`src/rtl/pc_fetch_unit.sv`:
```
// pc_fetch_unit: owns the architectural PC and runs instruction-memory fetches.
//
// Build option: define FETCH_PERF_EN to add the fetch_count / stall_cycles
// performance counter outputs. Without it neither port nor counter exists.
//
// Ports:
//   clk            in   clock, all state updates on the rising edge
//   reset          in   synchronous active-high reset
//   address_in     in   next PC from the adder (PC+4 or branch target)
//   pc_out         out  current PC, feeds the adder
//   stall          in   holds off new fetch requests (IDLE/OUT exits only)
//   imem_req_valid out  fetch request valid
//   imem_req_ready in   instruction memory accepts the request
//   imem_addr      out  fetch address (equals pc_out)
//   imem_rsp_valid in   response data valid (only honoured in WAIT)
//   imem_rsp_data  in   fetched instruction word
//   instr_valid    out  instruction available to decode
//   instr_ready    in   decode accepts the instruction
//   instr_out      out  registered instruction
//   instr_pc       out  PC of instr_out
//   fetch_error    out  one-cycle pulse on fetch timeout
//   fetch_count    out  (FETCH_PERF_EN) saturating count of decode handshakes
//   stall_cycles   out  (FETCH_PERF_EN) saturating count of stalled IDLE cycles
module pc_fetch_unit #(
  parameter int unsigned       ADDR_W   = 8,
  parameter int unsigned       INSTR_W  = 32,
  parameter logic [ADDR_W-1:0] RESET_PC = '0,
  parameter int unsigned       MAX_WAIT = 15
) (
  input  logic               clk,
  input  logic               reset,
  input  logic [ADDR_W-1:0]  address_in,
  output logic [ADDR_W-1:0]  pc_out,
  input  logic               stall,
  output logic               imem_req_valid,
  input  logic               imem_req_ready,
  output logic [ADDR_W-1:0]  imem_addr,
  input  logic               imem_rsp_valid,
  input  logic [INSTR_W-1:0] imem_rsp_data,
  output logic               instr_valid,
  input  logic               instr_ready,
  output logic [INSTR_W-1:0] instr_out,
  output logic [ADDR_W-1:0]  instr_pc,
  output logic               fetch_error
`ifdef FETCH_PERF_EN
  ,
  output logic [15:0]        fetch_count,
  output logic [15:0]        stall_cycles
`endif
);

  typedef enum logic [1:0] {
    ST_IDLE,
    ST_REQ,
    ST_WAIT,
    ST_OUT
  } state_t;

  // WAIT lasts MAX_WAIT cycles: counter values 0 .. MAX_WAIT-1, timeout taken
  // on the edge where the counter would reach MAX_WAIT.
  localparam logic [7:0] TIMEOUT_CNT = 8'(MAX_WAIT - 1);

  state_t              state_q;
  logic [ADDR_W-1:0]   pc_q;
  logic                req_valid_q;
  logic                instr_valid_q;
  logic [INSTR_W-1:0]  instr_q;
  logic [ADDR_W-1:0]   instr_pc_q;
  logic                fetch_error_q;
  logic [7:0]          wait_cnt_q;

  always_ff @(posedge clk) begin
    if (reset) begin
      state_q       <= ST_IDLE;
      pc_q          <= RESET_PC;
      req_valid_q   <= 1'b0;
      instr_valid_q <= 1'b0;
      instr_q       <= '0;
      instr_pc_q    <= '0;
      fetch_error_q <= 1'b0;
      wait_cnt_q    <= '0;
    end else begin
      fetch_error_q <= 1'b0;
      case (state_q)
        ST_IDLE: begin
          if (!stall) begin
            state_q     <= ST_REQ;
            req_valid_q <= 1'b1;
          end
        end
        ST_REQ: begin
          if (imem_req_ready) begin
            state_q     <= ST_WAIT;
            req_valid_q <= 1'b0;
            wait_cnt_q  <= '0;
          end
        end
        ST_WAIT: begin
          wait_cnt_q <= wait_cnt_q + 8'd1;
          // A response arriving on the timeout cycle takes priority.
          if (imem_rsp_valid) begin
            state_q       <= ST_OUT;
            instr_q       <= imem_rsp_data;
            instr_pc_q    <= pc_q;
            instr_valid_q <= 1'b1;
          end else if (wait_cnt_q == TIMEOUT_CNT) begin
            state_q       <= ST_REQ;
            req_valid_q   <= 1'b1;
            fetch_error_q <= 1'b1;
          end
        end
        ST_OUT: begin
          if (instr_ready) begin
            pc_q          <= address_in;
            instr_valid_q <= 1'b0;
            if (stall) begin
              state_q <= ST_IDLE;
            end else begin
              state_q     <= ST_REQ;
              req_valid_q <= 1'b1;
            end
          end
        end
        default: begin
          state_q <= ST_IDLE;
        end
      endcase
    end
  end

  assign pc_out         = pc_q;
  assign imem_addr      = pc_q;
  assign imem_req_valid = req_valid_q;
  assign instr_valid    = instr_valid_q;
  assign instr_out      = instr_q;
  assign instr_pc       = instr_pc_q;
  assign fetch_error    = fetch_error_q;

`ifdef FETCH_PERF_EN
  logic [15:0] fetch_count_q, fetch_count_d;
  logic [15:0] stall_cycles_q, stall_cycles_d;

  always_comb begin
    fetch_count_d  = fetch_count_q;
    stall_cycles_d = stall_cycles_q;
    if ((state_q == ST_OUT) && instr_ready && (fetch_count_q != 16'hFFFF)) begin
      fetch_count_d = fetch_count_q + 16'd1;
    end
    if ((state_q == ST_IDLE) && stall && (stall_cycles_q != 16'hFFFF)) begin
      stall_cycles_d = stall_cycles_q + 16'd1;
    end
  end

  always_ff @(posedge clk) begin
    if (reset) begin
      fetch_count_q  <= '0;
      stall_cycles_q <= '0;
    end else begin
      fetch_count_q  <= fetch_count_d;
      stall_cycles_q <= stall_cycles_d;
    end
  end

  assign fetch_count  = fetch_count_q;
  assign stall_cycles = stall_cycles_q;
`endif

endmodule

```
`config.mk`:
```
export PLATFORM = ihp-sg13g2
export DESIGN_NAME = pc_fetch_unit
export DESIGN_NICKNAME = d
export VERILOG_FILES = /design/src/rtl/pc_fetch_unit.sv
export SDC_FILE = /design/constraint.sdc
export NUM_CORES = 1
export LEC_CHECK = 0
export BUFFER_PORTS_ARGS = -buffer_cell sg13g2_buf_2
export CAP_MARGIN = 20
export CORE_UTILIZATION = 51
export DETAILED_ROUTE_END_ITERATION = 7
export PLACE_DENSITY_LB_ADDON = 0.1
export SKIP_LAST_GASP = 1
export SLEW_MARGIN = 0
export SYNTH_ARGS = -nofsm -noshare
export SYNTH_HDL_FRONTEND = slang
export SYNTH_SLANG_ARGS = --single-unit
```
`constraint.sdc`:
```
create_clock -name clk -period 1.14 [get_ports clk]
set_input_delay 0 -clock clk [delete_from_list [all_inputs] [get_ports clk]]
set_output_delay 0 -clock clk [all_outputs]
set_load 0.05 [all_outputs]
```
==> flow_summary.toml, run 1 <==
[grt]
grt_use_total_pct = 8.82
antenna_found_initial = 0
overflow = 0
grt_max_degree = 17
grt_pass1_vias = 2797
grt_pass1_wl_mm = 17.8

[run_status]
violations = "fanout limit"
status = "finished, violations left"

[cells_and_area]
final_cell_area_sq_um = 7640
drive_gt1_share_pct = 24.3
finalNonFillerCells = 540
antennaDiodeCount = 0
nets = 585
area_delta_synth_final_pct = 49.1
num-fill-cells = 403

[timing]
min_period_ns = 1.05
finClkSkew_ns = 0.00388
fin_crit_sh_pct = 92.5
grt_setup_unrepaired = "false"
tightest_slew_ns = 0.188
drv_fanout = 1
hold_viol = 0
drv_slew = 0
max_freq_mhz = 948
slew_headroom_pct = 92.5
fin_tns_setup_ns = 0
finalSetupViolCount = 0

[worst_setup_path]
cp-end-kind = "flip-flop"
arrival_ns = 1.25
slowest_stage = "dlygate4sd3_1"
crit_chain = "buf_8 -> nor2b_1 -> o21ai_1 -> dlygate4sd3_1 -> a21oi_1"
path_class = "flip-flop to flip-flop"
startpoint_type = "flip-flop"
cpPeakStageDelay_ns = 0.40
crit_fanout = 6
required_ns = 1.34
cp_top_family = "buffers and inverters"
crit_buf_inv = 2

[routing]
vias_per_cell = 4.87
wirelength_mm = 11.2
drcViolationCount = 0
wl_per_cell_microns = 20.7
num_vias = 2631
firstDrtPassIters = 4
ant_nets = 0
first_iter_violations = 96

[logic_synthesis]
synth_top_flop_cell = "dfrbpq_1"
ys_seq_area_share_pct = 58.3
netlist.area_leader.share_pct = 58.3
avgSynthCellArea_sq_um = 16.8
ys_types = 26
yosysMostFrequentCell = "nand2_1"
synth_area_leaders = "dfrbpq_1 (58%), nand2_1 (14%), a21oi_1 (11%)"
synth_seq_cells = 61
postSynthCellCount = 304
syn_area_sq_um = 5120
yosys-top-cells-count = "nand2_1 (101), a21oi_1 (62), dfrbpq_1 (61)"
yosys_warnings = 1
yosysTopAreaCell = "dfrbpq_1"

[run]
maxCapViolCount = 0

[pwr]
power.share.combinational_pct = 8.3
intPower_mw = 4.22
powerDensity_nw_per_um2 = 660
swShare_pct = 16.3
p_leak_nw = 196
ir_worst_vdd_mv = 12.0
power_frac_seq_pct = 58.9
power_mw = 5.04
power.share.clock_pct = 32.8
switchingPower_mw = 0.820

[placement]
dpl.hpwl_mm = 8.11
gp_congestion = 0.494
port_buffers = 104
placedCellCount = 473
dpl_cell_area_sq_um = 6450

[clock_network]
cts_tree = "done"
clkLatencyLatePin_ns = 0.32
clkTransAtPathRegs_ns = 0.03
htreeDepth = 4
cts_sinks = 61
root_buffer = "buf_4"
cts_buffer_depth = 2
cts-buffers-inserted = 17

[floorplan]
start_util_pct = 52.2
io_pins = 105
dieArea_sq_um = 18300
core_area_sq_um = 9810
row_count = 26
die_h_microns = 135
fp.dieW_microns = 135
num_tap_cells = 0

[worst_hold_path]
min_path_type = "primary input to flip-flop"
final timing paths:
kind	startpoint	end	slack, ns	depth (start not counted)
worst min register to register	imem_req_valid	imem_req_valid	0.29	2
worst max-delay path	state_q[1]	state_q[1]	0.09	5
worst min-delay path	reset	fetch_error	0.21	3
worst max register to register	state_q[1]	state_q[1]	0.09	5
worst register-to-register path, stage delays in order (launching register included):
cell and delay (ns):
dfrbpq_2 0.21, buf_8 0.09, nor2b_1 0.10, o21ai_1 0.08, dlygate4sd3_1 0.40, a21oi_1 0.06
power groups by stage:
| stage | logic (mW) | clock network (mW) | registers [mW] |
|---|---|---|---|
| floorplan | 0.151 | 0 | 3.05 |
| global placement | 0.302 | 0 | 3.00 |
| detailed placement | 0.304 | 0 | 3.00 |
| CTS | 0.402 | 1.68 | 2.97 |
| global route | 0.452 | 1.78 | 2.97 |
| finish | 0.416 | 1.65 | 2.97 |
logic make-up (layout without fill, tap and decap cells):
family	after synthesis	after routing	share of synthesized area (%)
buffers and inverters	33	209	6.73
multiplexers	1	1	0.744
flip-flops	61	61	58.3
AO/OA/AOI/OAI	73	73	13.1
other	1	61	0.142
XOR/XNOR	1	1	0.283
AND/OR/NAND/NOR	134	134	20.7
stage by stage:
| step | setup slack [ns] | util (%) | hold slack (ns) |
|---|---|---|---|
| 2_1_floorplan | 0.189 | - | 0.0607 |
| 5_1_grt | 0.0268 | 77.8 | 0.202 |
| 6_report | 0.0850 | 77.8 | 0.208 |
| 3_5_place_dp | 0.0146 | 65.7 | 0.167 |
| 3_3_place_gp | 0.0821 | 65.7 | 0.170 |
| 4_1_cts | 0.00591 | 77.5 | 0.191 |
flip-flops by register name, summed over array words and instances (netlist names):
name and count:
state_q 2, instr_pc 8, fetch_error 1, instr_out 32
instr_valid 1, wait_cnt_q 8, imem_addr 8, imem_req_valid 1
placed cells by master (no fill, tap or decap):
cell and n:
a22oi_1 1, mux4_1 1, buf_2 110, tiehi 61, nor2b_1 2, buf_4 1
nand3_1 4, buf_8 18, o21ai_1 8, dlygate4sd3_1 46, nand2b_1 5, inv_1 8
nand3b_1 4, nor2b_2 1, and2_1 1, dfrbpq_2 1, or3_1 3, or2_1 1
nand2_1 101, nor2_1 6, buf_1 26, nor3_1 2, and3_1 2, dfrbpq_1 60
xnor2_1 1, a21oi_1 62, a21o_1 2, nand4_1 1, nor4_1 1
area by class of cell:
cell class | instances | area [sq um] | area share (%)
multi-input cells | 209 | 1790 | 23.4
repair buffers | 184 | 1980 | 26.0
flip-flops and latches | 61 | 2990 | 39.1
clock buffers | 17 | 392 | 5.13
inverters | 5 | 27.2 | 0.356
tie cells | 61 | 443 | 5.80
clock inverters | 3 | 16.3 | 0.214
timing repair:
action	CTS	global route
hold buffers	46	0
resized for setup	0	6
hold endpoints to repair	50	0
setup buffers	0	1
setup endpoints to repair	0	29
routing by layer:
metal	vias up	track usage (%)	routed length, microns
Metal3	21	13.0	4650
Metal2	1155	23.5	6460
Metal1	1455	-	-
Metal5	-	0	0
Metal4	0	0	73
No activity file was read; power rests on OpenSTA's default activity.
==> run 2: changes to the inputs <==
--- a/config.mk
+++ b/config.mk
@@ -5,10 +5,10 @@
 export SDC_FILE = /design/constraint.sdc
 export NUM_CORES = 1
 export LEC_CHECK = 0
-export BUFFER_PORTS_ARGS = -buffer_cell sg13g2_buf_2
 export CAP_MARGIN = 20
-export CORE_UTILIZATION = 51
+export CORE_UTILIZATION = 44
 export DETAILED_ROUTE_END_ITERATION = 7
+export DONT_BUFFER_PORTS = 1
 export PLACE_DENSITY_LB_ADDON = 0.1
 export SKIP_LAST_GASP = 1
 export SLEW_MARGIN = 0
==> flow_summary.toml, run 2 (same netlist as run 1, synthesis figures left out) <==
[run_status]
status = "finished, violations left"
violations = "fanout limit"

[routing]
wirelength_mm = 10.2
drcViolationCount = 0
first_iter_violations = 104
ant_nets = 0
wl_per_cell_microns = 23.8
firstDrtPassIters = 4
num_vias = 2248
vias_per_cell = 5.23

[pwr]
powerDensity_nw_per_um2 = 744
ir_worst_vdd_mv = 8.74
p_leak_nw = 333

[cells_and_area]
multi_input_area_sq_um = 1790
finalNonFillerCells = 430
antennaDiodeCount = 0
drive_gt1_share_pct = 6.28
regArea_sq_um = 2990
num-fill-cells = 611
layout_commonest_cell = "nand2_1"
area_delta_synth_final_pct = 30.5
final_cell_mix = "nand2_1 (101), a21oi_1 (62), dfrbpq_1 (61), tiehi (61), dlygate4sd3_1 (46)"
largest_register_ffs = 32
nets = 475

[timing]
finClkSkew_ns = 0.00469
hold_viol = 0
grt_setup_unrepaired = "true"
finalSetupViolCount = 0
tightest_slew_ns = 0.436
drv_slew = 0
slew_headroom_pct = 82.6
fin_crit_sh_pct = 94.0
min_period_ns = 1.07
fin_tns_setup_ns = 0
drv_fanout = 2
max_freq_mhz = 933

[worst_setup_path]
r2r_cells = 5
rr_endpoint = "wait_cnt_q[0]"
rrSetupSlack_ns = 0.07
crit_fanout = 6
reg2reg_from = "state_q[0]"
path_class = "flip-flop to flip-flop"
worstSetupStartpoint = "state_q[0]"
cp-end-kind = "flip-flop"
required_ns = 1.35
arrival_ns = 1.29
startpoint_type = "flip-flop"

[floorplan]
row_count = 28
num_tap_cells = 0
fp.dieW_microns = 143
dieArea_sq_um = 20400
die_h_microns = 143
io_pins = 105
start_util_pct = 45.0
core_area_sq_um = 11400

[clock_network]
clkLatencyLatePin_ns = 0.33
cts_buffer_depth = 2
post-cts-setup-buffers = 0
clkTransAtPathRegs_ns = 0.03
cts_tree = "done"
cts_sinks = 61
htreeDepth = 4
cts-buffers-inserted = 17
root_buffer = "buf_4"

[placement]
port_buffers = 0
gp_congestion = 0.497
dpl.hpwl_mm = 7.04
placedCellCount = 364

[run]
maxCapViolCount = 0

[worst_hold_path]
hold_depth = 4
min_to = "imem_req_valid"
min_path_type = "primary input to flip-flop"
holdCritStartpoint = "instr_ready"

[grt]
overflow = 0
grt_pass1_vias = 2213
antenna_found_initial = 0
grt_max_degree = 57
grt_pass1_wl_mm = 14.7
grt_use_total_pct = 6.72
-- run 2: worst max-delay path by stage --
stage | slack (ns) | depth (start not counted) | end
4_1_cts | 0.02 | 5 | wait_cnt_q[0]
2_1_floorplan | 0.19 | 7 | instr_pc[0]
6_report | 0.07 | 5 | wait_cnt_q[0]
5_1_grt | -0.007 | 6 | instr_out[12]
3_3_place_gp | 0.15 | 6 | instr_out[30]
3_5_place_dp | 0.13 | 6 | instr_out[4]
-- run 2: power breakdown --
group	switching [mW]	internal, mW	total (mW)
Clock	0.607	1.06	1.67
Combinational	0.135	0.147	0.282
Sequential	0.0711	2.95	3.02
Total	0.813	4.16	4.98
-- run 2: repair_timing --
item / in CTS / in global routing
setup endpoints to repair: 0 / 1
gates resized for setup: 0 / 2
hold buffers: 23 / 24
endpoints found under the hold margin: 61 / 60
-- run 2: area by class of cell --
type	count	area share (%)
multi-input cells	209	26.7
flip-flops and latches	61	44.7
repair buffers	74	15.4
clock buffers	17	5.86
inverters	5	0.407
clock inverters	3	0.244
tie cells	61	6.62
-- run 2: layer usage --
metal / vias up / part of all wire, % / wire (microns) / track usage, %
Metal5: - / 0 / 0 / 0
Metal4: 0 / 1.5 / 150 / 0.0228
Metal3: 22 / 44 / 4530 / 10.9
Metal2: 997 / 54 / 5550 / 16.6
Metal1: 1229 / - / - / -
-- run 2: stage by stage --
step	utilization [%]	power (mW)	instance area, sq um	hold slack [ns]	setup WS [ns]
after CTS	55.1	4.94	6270	-0.261	0.0164
after detailed placement	48.2	3.20	5480	0.0863	0.125
final	58.8	4.98	6690	0.0219	0.0683
after global placement	48.2	3.20	5480	0.0813	0.148
after global routing	58.8	5.14	6690	0.0385	-0.00661
after floorplan	-	3.20	5560	0.0607	0.189
-- run 2: worst max-delay path, cell delays in order (launching register included) --
cell and delay [ns]:
dfrbpq_1 0.22, buf_2 0.14, nand2_1 0.09, a21oi_1 0.09, nor3_1 0.04, dlygate4sd3_1 0.37
==> run 3: changes to the inputs <==
==> constraint.sdc (replaced) <==
create_clock -name clk -period 1 [get_ports clk]
set_input_delay 0 -clock clk [delete_from_list [all_inputs] [get_ports clk]]
set_output_delay 0 -clock clk [all_outputs]
set_load 0.05 [all_outputs]
==> flow_summary.toml, run 3 (same netlist as run 1, synthesis figures left out) <==
[placement]
placedCellCount = 409
port_buffers = 0
dpl.hpwl_mm = 7.51
gp_congestion = 0.505

[grt]
grt_max_degree = 57
overflow = 0
grt_use_total_pct = 6.89
antenna_found_initial = 0
grt_pass1_wl_mm = 15.3
grt_pass1_vias = 2410

[worst_setup_path]
crit_buf_inv = 1
reg2reg_from = "state_q[1]"
startpoint_type = "flip-flop"
crit_chain = "nor2b_2 -> and2_2 -> buf_2 -> nand2_1 -> a21oi_1"
crit_fanout = 7
slowest_stage = "dfrbpq_1"
required_ns = 1.20
cpPeakStageDelay_ns = 0.20
r2r_cells = 5
path_class = "flip-flop to flip-flop"
arrival_ns = 1.13
rrSetupSlack_ns = 0.07
rr_endpoint = "instr_out[5]"
cp-end-kind = "flip-flop"
cp_top_family = "simple AND/OR/NAND/NOR gates"

[timing]
tightest_slew_ns = 0.432
grt_setup_unrepaired = "true"
finClkSkew_ns = 0.00245
hold_viol = 0
slew_headroom_pct = 82.8
drv_slew = 0
fin_crit_sh_pct = 93.3
drv_fanout = 2
finalSetupViolCount = 0
min_period_ns = 0.933
max_freq_mhz = 1070

[cells_and_area]
num-fill-cells = 592
finalNonFillerCells = 478
area_delta_synth_final_pct = 39.2
antennaDiodeCount = 0
nets = 523
drive_gt1_share_pct = 7.95
layout_commonest_cell = "nand2_1"
final_cell_mix = "nand2_1 (101), a21oi_1 (61), tiehi (61), buf_1 (61), dfrbpq_1 (60)"
largest_register_ffs = 32

[pwr]
p_leak_nw = 310
power_mw = 5.70
ir_worst_vdd_mv = 14.1
powerDensity_nw_per_um2 = 799

[clock_network]
clkLatencyLatePin_ns = 0.33
root_buffer = "buf_4"
cts_sinks = 61
cts_tree = "done"
cts_buffer_depth = 2
cts-buffers-inserted = 17
htreeDepth = 4
clkTransAtPathRegs_ns = 0.03

[floorplan]
start_util_pct = 45.0
die_h_microns = 143
row_count = 28
core_area_sq_um = 11400
io_pins = 105
dieArea_sq_um = 20400
num_tap_cells = 0
fp.dieW_microns = 143

[run]
maxCapViolCount = 0

[routing]
vias_per_cell = 5.08
num_vias = 2429
wirelength_mm = 10.9
firstDrtPassIters = 4
wl_per_cell_microns = 22.7
ant_nets = 0
drcViolationCount = 0
first_iter_violations = 124

[worst_hold_path]
min_path_type = "primary input to flip-flop"
hold_depth = 4
min_to = "imem_req_valid"
holdCritStartpoint = "instr_ready"

[run_status]
violations = "fanout limit"
status = "finished, violations left"
[run 3: cell count changes in the layout (fill, tap and decap cells not counted), moves of 2 or more]
cell | previous run | this run
buf_1 | 19 | 61
buf_2 | 5 | 8
buf_16 | 1 | 3
buf_4 | 3 | 5
[run 3: layer usage]
metal   up-vias  part of all wire [%]  GRT usage, %  wire length (microns)
Metal1     1335                     -             -                      -
Metal2     1074                    56          16.9                   6090
Metal3       20                    43          11.2                   4680
Metal4        0                  0.88        0.0228                     96
Metal5        -                     0             0                      0
[run 3: timing repair]
action                     CTS  global route
hold buffers                 2            46
setup endpoints to repair   18            42
pin swaps                    0             2
resized for setup            3            11
hold endpoints to repair    61            61
setup buffers                0             1
[run 3: how the worst max path moves through the flow]
stage,to,depth (start not counted),slack [ns],startpoint
final,instr_out[5],5,0.07,state_q[1]
after global routing,instr_out[0],5,-0.05,state_q[1]
after CTS,instr_out[24],5,0.01,state_q[1]
after detailed placement,instr_out[23],5,-0.02,state_q[1]
after global placement,instr_out[17],5,0.04,state_q[1]
after floorplan,instr_pc[0],7,0.05,state_q[1]
[run 3: power breakdown]
part	internal (mW)	total, mW	switching [mW]
clock network	1.21	1.89	0.681
logic	0.194	0.422	0.228
registers	3.37	3.38	0.0184
total	4.77	5.70	0.928
[run 3: final cells by class]
class | instances | area, sq um | share of cell area (%)
Inverter | 5 | 27.2 | 0.382
Tie cell | 61 | 443 | 6.21
Timing Repair Buffer | 122 | 1470 | 20.6
Clock buffer | 17 | 392 | 5.50
Clock inverter | 3 | 16.3 | 0.229
Sequential cell | 61 | 2990 | 41.9
Multi-Input combinational cell | 209 | 1790 | 25.1
[run 3: metrics by stage]
stage | TNS, ns | worst slack, ns | utilization [%] | cell area [sq um] | hold WS (ns)
after detailed placement | -0.0270 | -0.0202 | 51.0 | 5810 | 0.0842
final | 0 | 0.0668 | 62.6 | 7130 | 0.0286
after global placement | 0 | 0.0427 | 51.0 | 5810 | 0.0814
after floorplan | 0 | 0.0491 | - | 5560 | 0.0607
after CTS | 0 | 0.0108 | 54.9 | 6250 | -0.267
after global routing | -0.127 | -0.0503 | 62.6 | 7130 | 0.00736
[run 3: worst register-to-register path: stages, from the launching register on]
cell and delay (ns):
dfrbpq_1 0.20, nor2b_2 0.13, and2_2 0.16, buf_2 0.14, nand2_1 0.08, a21oi_1 0.08
